The PDK used here is IHP SG13G2 with a modified .lib file: the timing, capacitance and power values were changed, while the .lef, .gds and wire RC files are unchanged. All results below are for the modified .lib, and differ from what the original PDK gives.

`config.mk`:
```
export PLATFORM = ihp-sg13g2
export DESIGN_NAME = ydemux1to4_buf_flat
export DESIGN_NICKNAME = d
export VERILOG_FILES = /design/src/rtl/ydemux1to4_buf_if.sv /design/src/rtl/ydemux1to4_buf.sv /design/src/flat_wrapper.sv
export SDC_FILE = /design/constraint.sdc
export NUM_CORES = 1
export LEC_CHECK = 0
export ABC_AREA = 0
export BUFFER_PORTS_ARGS = -buffer_cell sg13g2_buf_2
export CORE_AREA = 22 22 85 88
export CTS_BUF_LIST = sg13g2_buf_16
export CTS_CLUSTER_DIAMETER = 30
export DETAILED_ROUTE_END_ITERATION = 8
export DIE_AREA = 0 0 107 110
export GPL_ROUTABILITY_DRIVEN = 1
export LIB_FILES = /design/modified/sg13g2_stdcell_typ_1p20V_25C.lib
export PLACE_DENSITY = 0.51
export SLEW_MARGIN = 20
export SYNTH_ARGS = -nofsm -noshare
export SYNTH_HDL_FRONTEND = slang
export SYNTH_SLANG_ARGS = --single-unit
```
`constraint.sdc`:
```
create_clock -name clk -period 0.8 [get_ports clk]
set_input_delay 0.16 -clock clk [delete_from_list [all_inputs] [get_ports clk]]
set_output_delay 0.16 -clock clk [all_outputs]
set_load 0.01 [all_outputs]
```
`src/rtl/ydemux1to4_buf_if.sv`:
```
// Stream bundle for the buffered 1-to-4 demultiplexer: one producer side, four consumer channels.
interface ydemux1to4_buf_if #(
  parameter int SIZE = 2
);
  logic            in_valid;
  logic            in_ready;
  logic [SIZE-1:0] in_data;
  logic [1:0]      sel;
  logic [3:0]      out_valid;
  logic [3:0]      out_ready;
  logic [SIZE-1:0] out_data0;
  logic [SIZE-1:0] out_data1;
  logic [SIZE-1:0] out_data2;
  logic [SIZE-1:0] out_data3;

  // Environment side: drives the producer word and the consumer ready flags.
  modport master (
    output in_valid, in_data, sel, out_ready,
    input  in_ready, out_valid, out_data0, out_data1, out_data2, out_data3
  );

  modport slave (
    input  in_valid, in_data, sel, out_ready,
    output in_ready, out_valid, out_data0, out_data1, out_data2, out_data3
  );
endinterface

```
`src/rtl/ydemux1to4_buf.sv`:
```
// Buffered 1-to-4 stream demultiplexer: each channel has a one-word holding register,
// so a stalled consumer only blocks words addressed to it.
module ydemux1to4_buf #(
  parameter int SIZE = 2
) (
  input logic            clk,
  input logic            reset,
  ydemux1to4_buf_if.slave bus
);

  typedef enum logic {EMPTY = 1'b0, FULL = 1'b1} ch_state_t;

  ch_state_t       state_p0  [4];
  ch_state_t       state_nxt [4];
  logic [SIZE-1:0] hold_p0   [4];
  logic [3:0]      load;
  logic            in_ready_c;
  logic            accept;

  // A full channel still accepts when its consumer drains in the same cycle.
  assign in_ready_c   = (state_p0[bus.sel] == EMPTY) || bus.out_ready[bus.sel];
  assign accept       = bus.in_valid && in_ready_c;
  assign bus.in_ready = in_ready_c;

  always_comb begin
    load = 4'b0000;
    for (int i = 0; i < 4; i++) begin
      load[i] = accept && (bus.sel == 2'(i));
    end
  end

  always_comb begin
    for (int i = 0; i < 4; i++) begin
      state_nxt[i] = state_p0[i];
      case (state_p0[i])
        EMPTY:   if (load[i]) state_nxt[i] = FULL;
        FULL:    if (bus.out_ready[i] && !load[i]) state_nxt[i] = EMPTY;
        default: state_nxt[i] = EMPTY;
      endcase
    end
  end

  // ---- stage p0: per-channel holding registers ----
  always_ff @(posedge clk) begin
    if (reset) begin
      for (int i = 0; i < 4; i++) begin
        state_p0[i] <= EMPTY;
        hold_p0[i]  <= '0;
      end
    end else begin
      for (int i = 0; i < 4; i++) begin
        state_p0[i] <= state_nxt[i];
        if (load[i]) hold_p0[i] <= bus.in_data;
      end
    end
  end

  always_comb begin
    bus.out_valid = 4'b0000;
    for (int i = 0; i < 4; i++) begin
      bus.out_valid[i] = (state_p0[i] == FULL);
    end
  end

  assign bus.out_data0 = hold_p0[0];
  assign bus.out_data1 = hold_p0[1];
  assign bus.out_data2 = hold_p0[2];
  assign bus.out_data3 = hold_p0[3];

endmodule

```
`src/flat_wrapper.sv`:
```
// flat-port wrapper written by rule: the top's interface ports become plain ports
module ydemux1to4_buf_flat 
#(
  parameter int SIZE = 2
)
  (clk, reset, bus_in_valid, bus_in_data, bus_sel, bus_out_ready, bus_in_ready, bus_out_valid, bus_out_data0, bus_out_data1, bus_out_data2, bus_out_data3);
  ydemux1to4_buf_if #(.SIZE(SIZE)) bus_i ();
  input logic clk;
  input logic reset;
  input wire logic [$bits(bus_i.in_valid)-1:0] bus_in_valid;
  input wire logic [$bits(bus_i.in_data)-1:0] bus_in_data;
  input wire logic [$bits(bus_i.sel)-1:0] bus_sel;
  input wire logic [$bits(bus_i.out_ready)-1:0] bus_out_ready;
  output wire logic [$bits(bus_i.in_ready)-1:0] bus_in_ready;
  output wire logic [$bits(bus_i.out_valid)-1:0] bus_out_valid;
  output wire logic [$bits(bus_i.out_data0)-1:0] bus_out_data0;
  output wire logic [$bits(bus_i.out_data1)-1:0] bus_out_data1;
  output wire logic [$bits(bus_i.out_data2)-1:0] bus_out_data2;
  output wire logic [$bits(bus_i.out_data3)-1:0] bus_out_data3;
  assign bus_i.in_valid = bus_in_valid;
  assign bus_i.in_data = bus_in_data;
  assign bus_i.sel = bus_sel;
  assign bus_i.out_ready = bus_out_ready;
  assign bus_in_ready = bus_i.in_ready;
  assign bus_out_valid = bus_i.out_valid;
  assign bus_out_data0 = bus_i.out_data0;
  assign bus_out_data1 = bus_i.out_data1;
  assign bus_out_data2 = bus_i.out_data2;
  assign bus_out_data3 = bus_i.out_data3;
  ydemux1to4_buf #(.SIZE(SIZE)) u_core (.clk(clk), .reset(reset), .bus(bus_i));
endmodule
```
`ihp-sg13g2_excerpts/config.mk`:
```
# Excerpt of ihp-sg13g2/config.mk
# A value set with ?= is a default, which the design's own settings replace.
export DONT_USE_CELLS += \
sg13g2_lgcp_1 \
sg13g2_sighold \
sg13g2_slgcp_1 \
sg13g2_dfrbp_2
export IO_PLACER_V ?= Metal2
export IO_PLACER_H ?= Metal3
export MIN_ROUTING_LAYER    ?= Metal2
export MAX_ROUTING_LAYER    ?= Metal5
```
`ihp-sg13g2_excerpts/tech.lef`:
```
# Excerpt of ihp-sg13g2/lef/sg13g2_tech.lef
LAYER Metal2
  TYPE ROUTING ;
  DIRECTION VERTICAL ;
  PITCH 0.48 ;
  WIDTH 0.20 ;
END Metal2
LAYER Metal3
  TYPE ROUTING ;
  DIRECTION HORIZONTAL ;
  PITCH 0.42 ;
  WIDTH 0.20 ;
END Metal3
LAYER Metal4
  TYPE ROUTING ;
  DIRECTION VERTICAL ;
  PITCH 0.48 ;
  WIDTH 0.20 ;
END Metal4
LAYER Metal5
  TYPE ROUTING ;
  DIRECTION HORIZONTAL ;
  PITCH 0.42 ;
  WIDTH 0.20 ;
END Metal5
# Excerpt of ihp-sg13g2/lef/sg13g2_stdcell.lef
SITE CoreSite
  CLASS CORE ;
  SIZE 0.48 BY 3.78 ;
END CoreSite
```
`ihp-sg13g2_excerpts/setRC.tcl`:
```
# Excerpt of ihp-sg13g2/setRC.tcl
# Resistance in kohm and capacitance in pF, per um of wire. Final timing uses extracted values instead.
set_layer_rc -layer Metal2 -resistance 2.53519E-03 -capacitance 1.69121E-04
set_layer_rc -layer Metal3 -resistance 1.54329E-03 -capacitance 1.82832E-04
set_layer_rc -layer Metal4 -resistance 6.31424E-04 -capacitance 1.66454E-04
set_layer_rc -layer Metal5 -resistance 6.84051E-04 -capacitance 8.57431E-05
set_wire_rc -signal -resistance 2.07259E-03 -capacitance 1.73072E-04
set_wire_rc -clock -resistance 2.48603E-03 -capacitance 1.44812E-04
```
`ihp-sg13g2_excerpts/modified/cells.lib`:
```
/* modified .lib (not the original values) */
/* An excerpt, not the whole library; the values are the modified ones that the flow read. Cells:
   for some kinds of gate, the type with the most instances after synthesis of the first run. It
   also covers part of the worst setup path after synthesis of the first run. Delay tables are given
   for some arcs of that path, cut to the rows and columns near its slews and loads. Further tables
   are examples, with their first few index points only. Other cells, attributes and tables are
   omitted. */
/* /design/modified/sg13g2_stdcell_typ_1p20V_25C.lib (modified) */
library (sg13g2_stdcell_typ_1p20V_25C) {
  delay_model : table_lookup;
  capacitive_load_unit (1,pf);
  leakage_power_unit : "1pW";
  time_unit : "1ns";
  voltage_unit : "1V";
  input_threshold_pct_fall : 50;
  input_threshold_pct_rise : 50;
  nom_voltage : 1.2;
  output_threshold_pct_fall : 50;
  output_threshold_pct_rise : 50;
  slew_lower_threshold_pct_fall : 20;
  slew_lower_threshold_pct_rise : 20;
  slew_upper_threshold_pct_fall : 80;
  slew_upper_threshold_pct_rise : 80;
  power_lut_template (POWER_7x7ds1) {
    variable_1 : input_transition_time;
    variable_2 : total_output_net_capacitance;
  }
  lu_table_template (TIMING_DELAY_7x7ds1) {
    variable_1 : input_net_transition;
    variable_2 : total_output_net_capacitance;
  }
  power_lut_template (passive_POWER_7x1ds1) {
    variable_1 : input_transition_time;
  }
  cell (sg13g2_a21oi_1) {
    area : 9.072;
    cell_leakage_power : 70.9757;
    pin (Y) {
      direction : "output";
      function : "!((A1*A2)+B1)";
      timing () {
        related_pin : "A1";
        timing_sense : negative_unate;
        timing_type : combinational;
        cell_rise (TIMING_DELAY_7x7ds1) {
          index_1 ("0.0186, 0.0966, 0.174");
          index_2 ("0.001, 0.0234, 0.039");
          values ( \
            "0.0351826, 0.134027, 0.201552", \
            "0.0544859, 0.158371, 0.226214", \
            "0.0650524, 0.178839, 0.247545" \
          );
        }
      }
    }
    pin (A1) {
      direction : "input";
      capacitance : 0.00304406;
    }
    pin (A2) {
      direction : "input";
      capacitance : 0.00307998;
    }
    pin (B1) {
      direction : "input";
      capacitance : 0.00290707;
    }
  }
  cell (sg13g2_buf_1) {
    area : 7.2576;
    cell_leakage_power : 83.8409;
    pin (X) {
      direction : "output";
      function : "A";
      timing () {
        related_pin : "A";
        timing_sense : positive_unate;
        timing_type : combinational;
        cell_rise (TIMING_DELAY_7x7ds1) {
          index_1 ("0.0186, 0.0966");
          index_2 ("0.001, 0.0234");
          values ( \
            "0.0347906, 0.0807205", \
            "0.058082, 0.10446" \
          );
        }
      }
    }
    pin (A) {
      direction : "input";
      capacitance : 0.00194652;
    }
  }
  cell (sg13g2_dfrbpq_1) {
    area : 48.9888;
    cell_leakage_power : 439.044;
    pin (Q) {
      direction : "output";
      function : "IQ";
      timing () {
        related_pin : "CLK";
        timing_sense : non_unate;
        timing_type : rising_edge;
        cell_rise (TIMING_DELAY_7x7ds1) {
          index_1 ("0.0186, 0.0966, 0.174");
          index_2 ("0.001, 0.0234, 0.039");
          values ( \
            "0.10004, 0.141796, 0.169518", \
            "0.124085, 0.166209, 0.194006", \
            "0.140513, 0.18256, 0.210349" \
          );
        }
      }
    }
    pin (CLK) {
      direction : "input";
      capacitance : 0.00199417;
      internal_power () {
        rise_power (passive_POWER_7x1ds1) {
          index_1 ("0.0186, 0.0966");
          values ( \
            "0.0106049, 0.0102341" \
          );
        }
      }
    }
    pin (D) {
      direction : "input";
      capacitance : 0.00102213;
    }
    pin (RESET_B) {
      direction : "input";
      capacitance : 0.0036624;
    }
    ff (IQ,IQN) {
      clear : "RESET_B'";
      clocked_on : "CLK";
      next_state : "D";
    }
  }
  cell (sg13g2_mux2_1) {
    area : 18.144;
    cell_leakage_power : 224.168;
    pin (X) {
      direction : "output";
      function : "(!S*A0)+(S*A1)";
      internal_power () {
        related_pin : "S";
        rise_power (POWER_7x7ds1) {
          index_1 ("0.0186, 0.0966");
          index_2 ("0.001, 0.0234");
          values ( \
            "0.00798756, 0.00832249", \
            "0.00790718, 0.00822512" \
          );
        }
      }
    }
    pin (A0) {
      direction : "input";
      capacitance : 0.00258591;
    }
    pin (A1) {
      direction : "input";
      capacitance : 0.00268269;
    }
    pin (S) {
      direction : "input";
      capacitance : 0.00469679;
    }
  }
  cell (sg13g2_mux4_1) {
    area : 38.1024;
    pin (X) {
      direction : "output";
      function : "(A0*(!S0*!S1))+(A1*(S0*!S1))+(A2*(!S0*S1))+(A3*(S0*S1))";
      timing () {
        related_pin : "A3";
        timing_sense : positive_unate;
        timing_type : combinational;
        cell_fall (TIMING_DELAY_7x7ds1) {
          index_1 ("0.0186, 0.0966, 0.174");
          index_2 ("0.001, 0.0234");
          values ( \
            "0.118436, 0.174288", \
            "0.139537, 0.195292", \
            "0.156731, 0.212862" \
          );
        }
      }
    }
    pin (A0) {
      direction : "input";
      capacitance : 0.00258763;
    }
    pin (A1) {
      direction : "input";
      capacitance : 0.00256656;
    }
    pin (A2) {
      direction : "input";
      capacitance : 0.00258638;
    }
    pin (A3) {
      direction : "input";
      capacitance : 0.00264381;
    }
    pin (S0) {
      direction : "input";
      capacitance : 0.00767137;
    }
    pin (S1) {
      direction : "input";
      capacitance : 0.00466679;
    }
  }
  cell (sg13g2_nand2b_1) {
    area : 9.072;
    cell_leakage_power : 109.325;
    pin (Y) {
      direction : "output";
      function : "!(!A_N*B)";
    }
    pin (A_N) {
      direction : "input";
      capacitance : 0.0017489;
    }
    pin (B) {
      direction : "input";
      capacitance : 0.00235979;
    }
  }
  cell (sg13g2_nand2b_2) {
    area : 14.5152;
    pin (Y) {
      direction : "output";
      function : "!(!A_N*B)";
      timing () {
        related_pin : "A_N";
        timing_sense : positive_unate;
        timing_type : combinational;
        cell_fall (TIMING_DELAY_7x7ds1) {
          index_1 ("0.0186, 0.0966");
          index_2 ("0.001, 0.0468");
          values ( \
            "0.0656866, 0.146822", \
            "0.0954619, 0.176772" \
          );
        }
      }
    }
    pin (A_N) {
      direction : "input";
      capacitance : 0.00171575;
    }
    pin (B) {
      direction : "input";
      capacitance : 0.00438021;
    }
  }
  cell (sg13g2_nor2b_1) {
    area : 9.072;
    cell_leakage_power : 78.1548;
    pin (Y) {
      direction : "output";
      function : "!(A+!B_N)";
      timing () {
        related_pin : "A";
        timing_sense : negative_unate;
        timing_type : combinational;
        cell_rise (TIMING_DELAY_7x7ds1) {
          index_1 ("0.0186, 0.0966, 0.174");
          index_2 ("0.001, 0.0234, 0.039");
          values ( \
            "0.0279044, 0.13279, 0.204022", \
            "0.0460207, 0.160654, 0.231978", \
            "0.0557869, 0.187074, 0.259522" \
          );
        }
      }
      internal_power () {
        related_pin : "B_N";
        rise_power (POWER_7x7ds1) {
          index_1 ("0.0186, 0.0966");
          index_2 ("0.001, 0.0234, 0.039");
          values ( \
            "0.00344901, 0.00358123, 0.00357179", \
            "0.00337026, 0.00353949, 0.00361355" \
          );
        }
      }
    }
    pin (A) {
      direction : "input";
      capacitance : 0.00271884;
    }
    pin (B_N) {
      direction : "input";
      capacitance : 0.00210731;
    }
  }
  cell (sg13g2_o21ai_1) {
    area : 9.072;
    cell_leakage_power : 155.767;
    pin (Y) {
      direction : "output";
      function : "!((A1+A2)*B1)";
      timing () {
        related_pin : "A1";
        timing_sense : negative_unate;
        timing_type : combinational;
        cell_rise (TIMING_DELAY_7x7ds1) {
          index_1 ("0.0186, 0.0966");
          index_2 ("0.001, 0.0234");
          values ( \
            "0.0661731, 0.221391", \
            "0.0943948, 0.253472" \
          );
        }
      }
    }
    pin (A1) {
      direction : "input";
      capacitance : 0.00236009;
    }
    pin (A2) {
      direction : "input";
      capacitance : 0.00233842;
    }
    pin (B1) {
      direction : "input";
      capacitance : 0.00224674;
    }
  }
  cell (sg13g2_tiehi) {
    area : 7.2576;
    cell_leakage_power : 71.4213;
    pin (L_HI) {
      direction : "output";
      function : "1";
    }
  }
}
```
# results with the modified .lib
Cells and area after synthesis of the first run, for the excerpt's cell types

Instances and area:

| cell                         | count | area of all instances (um^2) |
|---|---|---|
| nor2b_1                      | 13    | 117.9 |
| dfrbpq_1                     | 12    | 587.9 |
| mux2_1                       | 8     | 145.2 |
| buf_1                        | 5     | 36.3 |
| a21oi_1                      | 3     | 27.2 |
| nand2b_1                     | 3     | 27.2 |
| mux4_1                       | 1     | 38.1 |
| nand2b_2                     | 1     | 14.5 |
| o21ai_1                      | 1     | 9.1 |
| tiehi                        | 1     | 7.3 |
| types not in the excerpt (5) | 5     | 49.0 |
| all cells                    | 53    | 1059.6 |

Cell delays on the worst setup path before layout of the first run

Ideal clock, no wire load.

Path type: input-to-output
Arrival at the input port: 0.1600 ns

Arc by arc:

| cell     | pins   | edges      | input transition (ns) | fanout | output load (pF) | cell delay (ns) | arrival at the output (ns) |
|---|---|---|---|---|---|---|---|
| nand2b_2 | A_N->Y | fall->fall | 0.0000                | 3      | 0.0079           | 0.0708          | 0.2308 |
| mux4_1   | A3->X  | fall->fall | 0.0307                | 1      | 0.0100           | 0.1442          | 0.3750 |

Arrival time: 0.3750 ns
Required time: 0.6400 ns
Setup slack: 0.2650 ns

# results with the modified .lib
==> flow_summary.toml, run 1 <==
[run_status]
status = "completed"

[detailed_routing]
drt-total-wl_um = 2110
vias_per_cell = 4.72
vias = 411
drt_pre_antenna_iters = 2
drc = 0
wl_per_cell_um = 24.3
drtAntennaViolNets = 0
drtIter0Drc = 15

[worst_hold_path]
hold_path_class = "input pin to flip-flop"
min_path_cells = 2

[clock_tree]
htreeDepth = 1
cts_hold_buf = 0
cts_tree = "done"
numClockSinks = 12
clkSlewWorstSetupHoldPaths_ns = 0.01
cts-resized-gates = 0
clock_latency_ns = 0.08
cts_setup_buffers = 0
cts_buffers = 3
clockBufferDepth = 2
ctsRootBufferMaster = "buf_16"

[placed_design]
gp_congestion = 0.491
hpwl_um = 1750
io_buffers = 23
place_ws_ns = 0.162
postPlaceCellArea_um2 = 1330
dpl.cell_count = 84

[power_and_ir_drop]
combPwrFrac = 0.063
power_leakage_nw = 198
max-vdd-ir-drop_v = 0.00228
p_int_mw = 1.18
power_density_nw_per_um2 = 943
power_mw = 1.38
p_sw_frac = 0.145
clkPwrFrac = 0.347
p_seq_frac = 0.589
power.switching_mw = 0.199

[die]
rows = 17
start_util = 0.262
n_tap_cell = 0
ios = 24
dieArea_um2 = 11800
core_area_um2 = 4040
dieHeight_um = 110
die-width_um = 107

[synth]
synthTopCellsByCount = "nor2b_1 (13), dfrbpq_1 (12), mux2_1 (8)"
synthTopCellsByArea = "dfrbpq_1 (55%), mux2_1 (14%), nor2b_1 (11%)"
syn_area_um2 = 1060
avgSynthCellArea_um2 = 20.0
yosys_warnings = 1
yosysSeqAreaShare = 0.555
yosysTopAreaCell = "dfrbpq_1"
yosysMostFrequentCell = "nor2b_1"
synth-seq-cells = 12
yosysTopAreaCellShare = 0.555
ys.flop_type = "dfrbpq_1"
synthCells = 53
synth_cell_types = 15

[setup_path]
cp.arrival_ns = 0.47
slowest_stage = "mux4_1"
r2r-end = "u_core.hold_p0[1][0]"
r2r_start = "u_core.state_p0[1]"
crit_chain = "buf_2, nand2b_2, mux4_1, buf_2"
rrSetupSlack_ns = 0.27
r2r_cells = 3
path_class = "input pin to primary output"
cp_max_fo = 3
end_kind = "primary output"
critPathMaxStageDelay_ns = 0.13
crit_required_ns = 0.64
cpMostUsedCell = "buf_2"
critPathLaunch = "bus_out_ready[3]"
critPathCapture = "bus_in_ready"
critPathLaunchType = "input pin"

[final_layout]
syn2layout_area_growth_pct = 38.0
drive_gt1_frac = 0.310
diodes = 0
final_nets = 100
final_util = 0.362
fin_cells = 87
final_area_um2 = 1460

[sta]
relSlewSlack = 0.929
slew_violations = 0
fin_crit_ns = 0.631
setup_tns_ns = 0
finalSetupViolCount = 0
drv_fanout = 0
hold-worst-slack_ns = 0.184
worst_pin_slew_ns = 0.177
max_freq_ghz = 1.58
hold_viol = 0
fin_crit_sh = 0.789
finClkSkew_ns = 0.000697
layout_setup_ws_ns = 0.169
rsz0062_at_grt = "false"

[global_routing]
grt_overflow = 0
antenna_found_initial = 0
grt_pass1_vias = 488
grt_pass1_wl_um = 3230
track_usage = 0.0277
grt_max_degree = 9

[job]
cap_violations = 0
==> critical path, delay by kind of cell <==
kind,cells,cell delay (ns)
simple gates,1,0.08
mux,1,0.13
buf+inv,2,0.10
==> worst min-delay path by stage <==
| stage | startpoint | end | slack (ns) |
|---|---|---|---|
| 5_1_grt | reset | u_core.state_p0[1] | 0.19 |
| 6_report | reset | u_core.state_p0[2] | 0.18 |
| 3_5_place_dp | u_core.state_p0[3] | u_core.state_p0[3] | 0.20 |
| 2_1_floorplan | u_core.state_p0[3] | u_core.state_p0[3] | 0.18 |
| 4_1_cts | reset | u_core.state_p0[2] | 0.18 |
| 3_3_place_gp | u_core.state_p0[3] | u_core.state_p0[3] | 0.19 |
==> logic make-up (layout without fill, tap and decap cells) <==
family                 after synthesis  after routing  synth area share
multiplexers                         9              9             0.173
AND/OR/NAND/NOR                     22             22             0.197
AO/OA/AOI/OAI                        4              4            0.0342
flip-flops                          12             12             0.555
other                                1             12           0.00685
buffers and inverters                5             28            0.0342
==> registers in the layout, summed over array words and instances (netlist names) <==
register         cells
u_core.hold_p0       8
u_core.state_p0      4
==> power by group through the flow <==
stage          registers [mW]  logic (mW)  clock network (mW)
3_3_place_gp            0.817      0.0882                   0
4_1_cts                 0.813      0.0899               0.494
3_5_place_dp            0.817      0.0895                   0
6_report                0.813      0.0875               0.479
2_1_floorplan           0.819      0.0507                   0
5_1_grt                 0.815      0.0991               0.520
==> metal layers <==
| metal | vias up | share of wire | wire (um) | track usage |
|---|---|---|---|---|
| Metal1 | 243 | - | - | - |
| Metal3 | 0 | 0.45 | 946 | 0.0455 |
| Metal4 | 0 | 0 | 0 | 0 |
| Metal2 | 168 | 0.55 | 1160 | 0.0674 |
| Metal5 | - | 0 | 0 | 0 |
==> cell type report <==
type	count	area (um^2)
Clock buffer	3	136
Fill cell	272	2580
Multi-Input combinational cell	35	428
Sequential cell	12	588
Tie cell	12	87.1
Timing Repair Buffer	25	223
==> cell usage in the layout, fill, tap and decap left out <==
cell type   n
nor3_1      1
mux4_1      1
nand2_1     1
tiehi      12
o21ai_1     1
buf_1       2
nand2b_1    3
dfrbpq_1   12
mux2_1      8
buf_16      3
nand4_1     1
nand3_1     1
nor2b_1    13
nand2b_2    1
nand3b_1    1
buf_2      23
a21oi_1     3
No activity file was read; power rests on OpenSTA's default activity.
==> run 2, diff against run 1 <==
- ABC_AREA: 0 -> 1
- PLACE_DENSITY: 0.51 -> 0.53
# results with the modified .lib
==> run 2 against run 1 <==
First-iteration DRC count rose by 47%. Sequential power is essentially flat. Sequential share of layout area down 2.4 points. Critical endpoint unchanged. Largest cell class unchanged.
==> flow_summary.toml, run 2 <==
[synth]
yosysTopAreaCell = "dfrbpq_1"
synthCells = 83
synth_cell_types = 12
yosysTopAreaCellShare = 0.506
yosysMostFrequentCell = "nand3_1"
ys.flop_type = "dfrbpq_1"
yosys_warnings = 1
synth_comb_area_leader = "simple AND/OR/NAND/NOR gates"
synth-seq-cells = 12
synthTopCellsByCount = "nand3_1 (26), nand2_1 (16), dfrbpq_1 (12)"
synth-xor-area-share = 0
synth_compound_area_frac = 0.0313
yosysSeqAreaShare = 0.506
yosys.area_share.simple = 0.372
avgSynthCellArea_um2 = 14.0
synthTopCellsByArea = "dfrbpq_1 (51%), nand3_1 (20%), nand2_1 (10%)"
syn_area_um2 = 1160
synthMuxAreaShare = 0

[detailed_routing]
vias_per_cell = 5.14
drtIter0Drc = 22
drt_pre_antenna_iters = 4
wl_metal2_um = 1150
vias = 601
drc = 0
dr_wl_metal3_um = 1300
wl_metal4_um = 7
wl_per_cell_um = 21.0
drtAntennaViolNets = 0
drt-total-wl_um = 2460

[clock_tree]
cts_tree = "done"
cts-resized-gates = 0
clockBufferDepth = 2
cts_hold_buf = 0
cts_buffers = 3
cts_setup_buffers = 0
htreeDepth = 1
numClockSinks = 12
ctsRootBufferMaster = "buf_16"
clock_latency_ns = 0.08
clkSlewWorstSetupHoldPaths_ns = 0.01

[setup_path]
cp.arrival_ns = 0.51
r2r_start = "u_core.state_p0[3]"
end_kind = "primary output"
crit_chain = "buf_2, nor2_2, nand2_1, nand2_1, nor2_1, nand2_2, buf_2"
cpLargestDelayFamily = "simple AND/OR/NAND/NOR gates"
r2r_cells = 9
cp_max_fo = 8
crit_required_ns = 0.64
r2r-end = "u_core.hold_p0[2][0]"
critPathLaunchType = "input pin"
crit_buf_inv = 2
path_class = "input pin to primary output"
critPathMaxStageDelay_ns = 0.07
slowest_stage = "buf_2"
rrSetupSlack_ns = 0.22

[worst_hold_path]
min_path_cells = 2
min_to = "u_core.state_p0[1]"
hold_path_class = "input pin to flip-flop"
holdCritStartpoint = "reset"

[die]
core_area_um2 = 4040
die-width_um = 107
dieHeight_um = 110
dieArea_um2 = 11800
start_util = 0.287
n_tap_cell = 0
ios = 24
rows = 17

[final_layout]
drive_gt1_frac = 0.239
syn2layout_area_growth_pct = 34.1
largest_reg_flops = 8
final_util = 0.385
multiInputGateArea_um2 = 468
reg_top3 = "u_core.hold_p0: 8 flops, u_core.state_p0: 4 flops"
regArea_um2 = 588
largest-register = "u_core.hold_p0"
layout_commonest_cell = "nand3_1"
final_nets = 130
fill_cells = 279
final_area_um2 = 1560
layout_common_cells = "nand3_1 (26), buf_2 (23), nand2_1 (16)"
diodes = 0

[sta]
max_freq_ghz = 1.49
worst_pin_slew_ns = 0.130
slew_violations = 0
setup_tns_ns = 0
hold-worst-slack_ns = 0.179
hold_viol = 0
drv_fanout = 0
fin_crit_ns = 0.671
relSlewSlack = 0.948
fin_crit_sh = 0.839
rsz0062_at_grt = "false"
finClkSkew_ns = 0.000185
finalSetupViolCount = 0

[global_routing]
track_usage = 0.0303
grt_max_degree = 9
grt_pass1_vias = 612
grt_overflow = 0
antenna_found_initial = 0
grt_pass1_wl_um = 3690

[power_and_ir_drop]
power_leakage_nw = 188
power_density_nw_per_um2 = 884
max-vdd-ir-drop_v = 0.00871

[placed_design]
io_buffers = 23
gp_congestion = 0.511
postPlaceCellArea_um2 = 1420
hpwl_um = 2030

[run_status]
status = "completed"

[job]
cap_violations = 0
run 2: cell types whose count changed after synthesis, sizes merged, moves of 4 or more:
cell | previous run | this run
nand3 | 1 | 26
nand2 | 1 | 17
nor2b | 13 | 0
inv | 0 | 10
mux2 | 8 | 0
nor2 | 0 | 4
run 2: where the power goes:
part           switching [mW]  internal, mW  total [mW]
Combinational          0.0566        0.0328      0.0894
Clock                   0.144         0.327       0.471
Sequential            0.00642         0.808       0.815
Total                   0.207          1.17        1.38
run 2: cell type report:
cell class              instances  area share
clock buffers                   3      0.0874
inverters                      10      0.0350
multi-input cells              55       0.301
flip-flops and latches         12       0.378
tie cells                      12      0.0559
repair buffers                 25       0.143
run 2: per-layer routing:
layer,vias to the layer above,track usage,share of wire
Metal1,334,-,-
Metal2,263,0.0666,0.47
Metal3,4,0.0554,0.53
Metal4,0,0,0.0028
Metal5,-,0,0
run 2: logic make-up (layout without fill, tap and decap cells):
logic type | count (synthesis) | in the layout
buffers and inverters | 15 | 38
AOI/OAI and AO/OA | 4 | 4
DFF | 12 | 12
and+or+nand+nor | 51 | 51
other | 1 | 12
run 2: how the worst max path moves through the flow:
| stage | from | endpoint | slack (ns) | depth (start not counted) |
|---|---|---|---|---|
| floorplan | bus_sel[0] | u_core.hold_p0[0][0] | 0.24 | 9 |
| global placement | bus_sel[0] | u_core.hold_p0[1][0] | 0.08 | 10 |
| detailed placement | bus_sel[0] | u_core.hold_p0[2][1] | 0.07 | 10 |
| CTS | bus_sel[0] | bus_in_ready | 0.13 | 8 |
| global route | bus_sel[1] | bus_in_ready | 0.09 | 7 |
| finish | bus_sel[0] | bus_in_ready | 0.13 | 7 |
run 2: worst reg2reg max path: stages, from the launching register on:
cell and delay [ns]:
dfrbpq_1 0.11, nand3_1 0.04, nand2_1 0.04, inv_1 0.01
nand2_1 0.04, nand2_2 0.04, nand3_1 0.12, inv_1 0.03
nand3_1 0.05, nand2_1 0.03
run 2: stage by stage:
stage	worst slack, ns	instances	total power [mW]
finish	0.129	117	1.38
global route	0.0880	117	1.42
CTS	0.129	117	1.39
detailed placement	0.0686	114	0.907
global placement	0.0848	114	0.906
floorplan	0.240	94	0.864
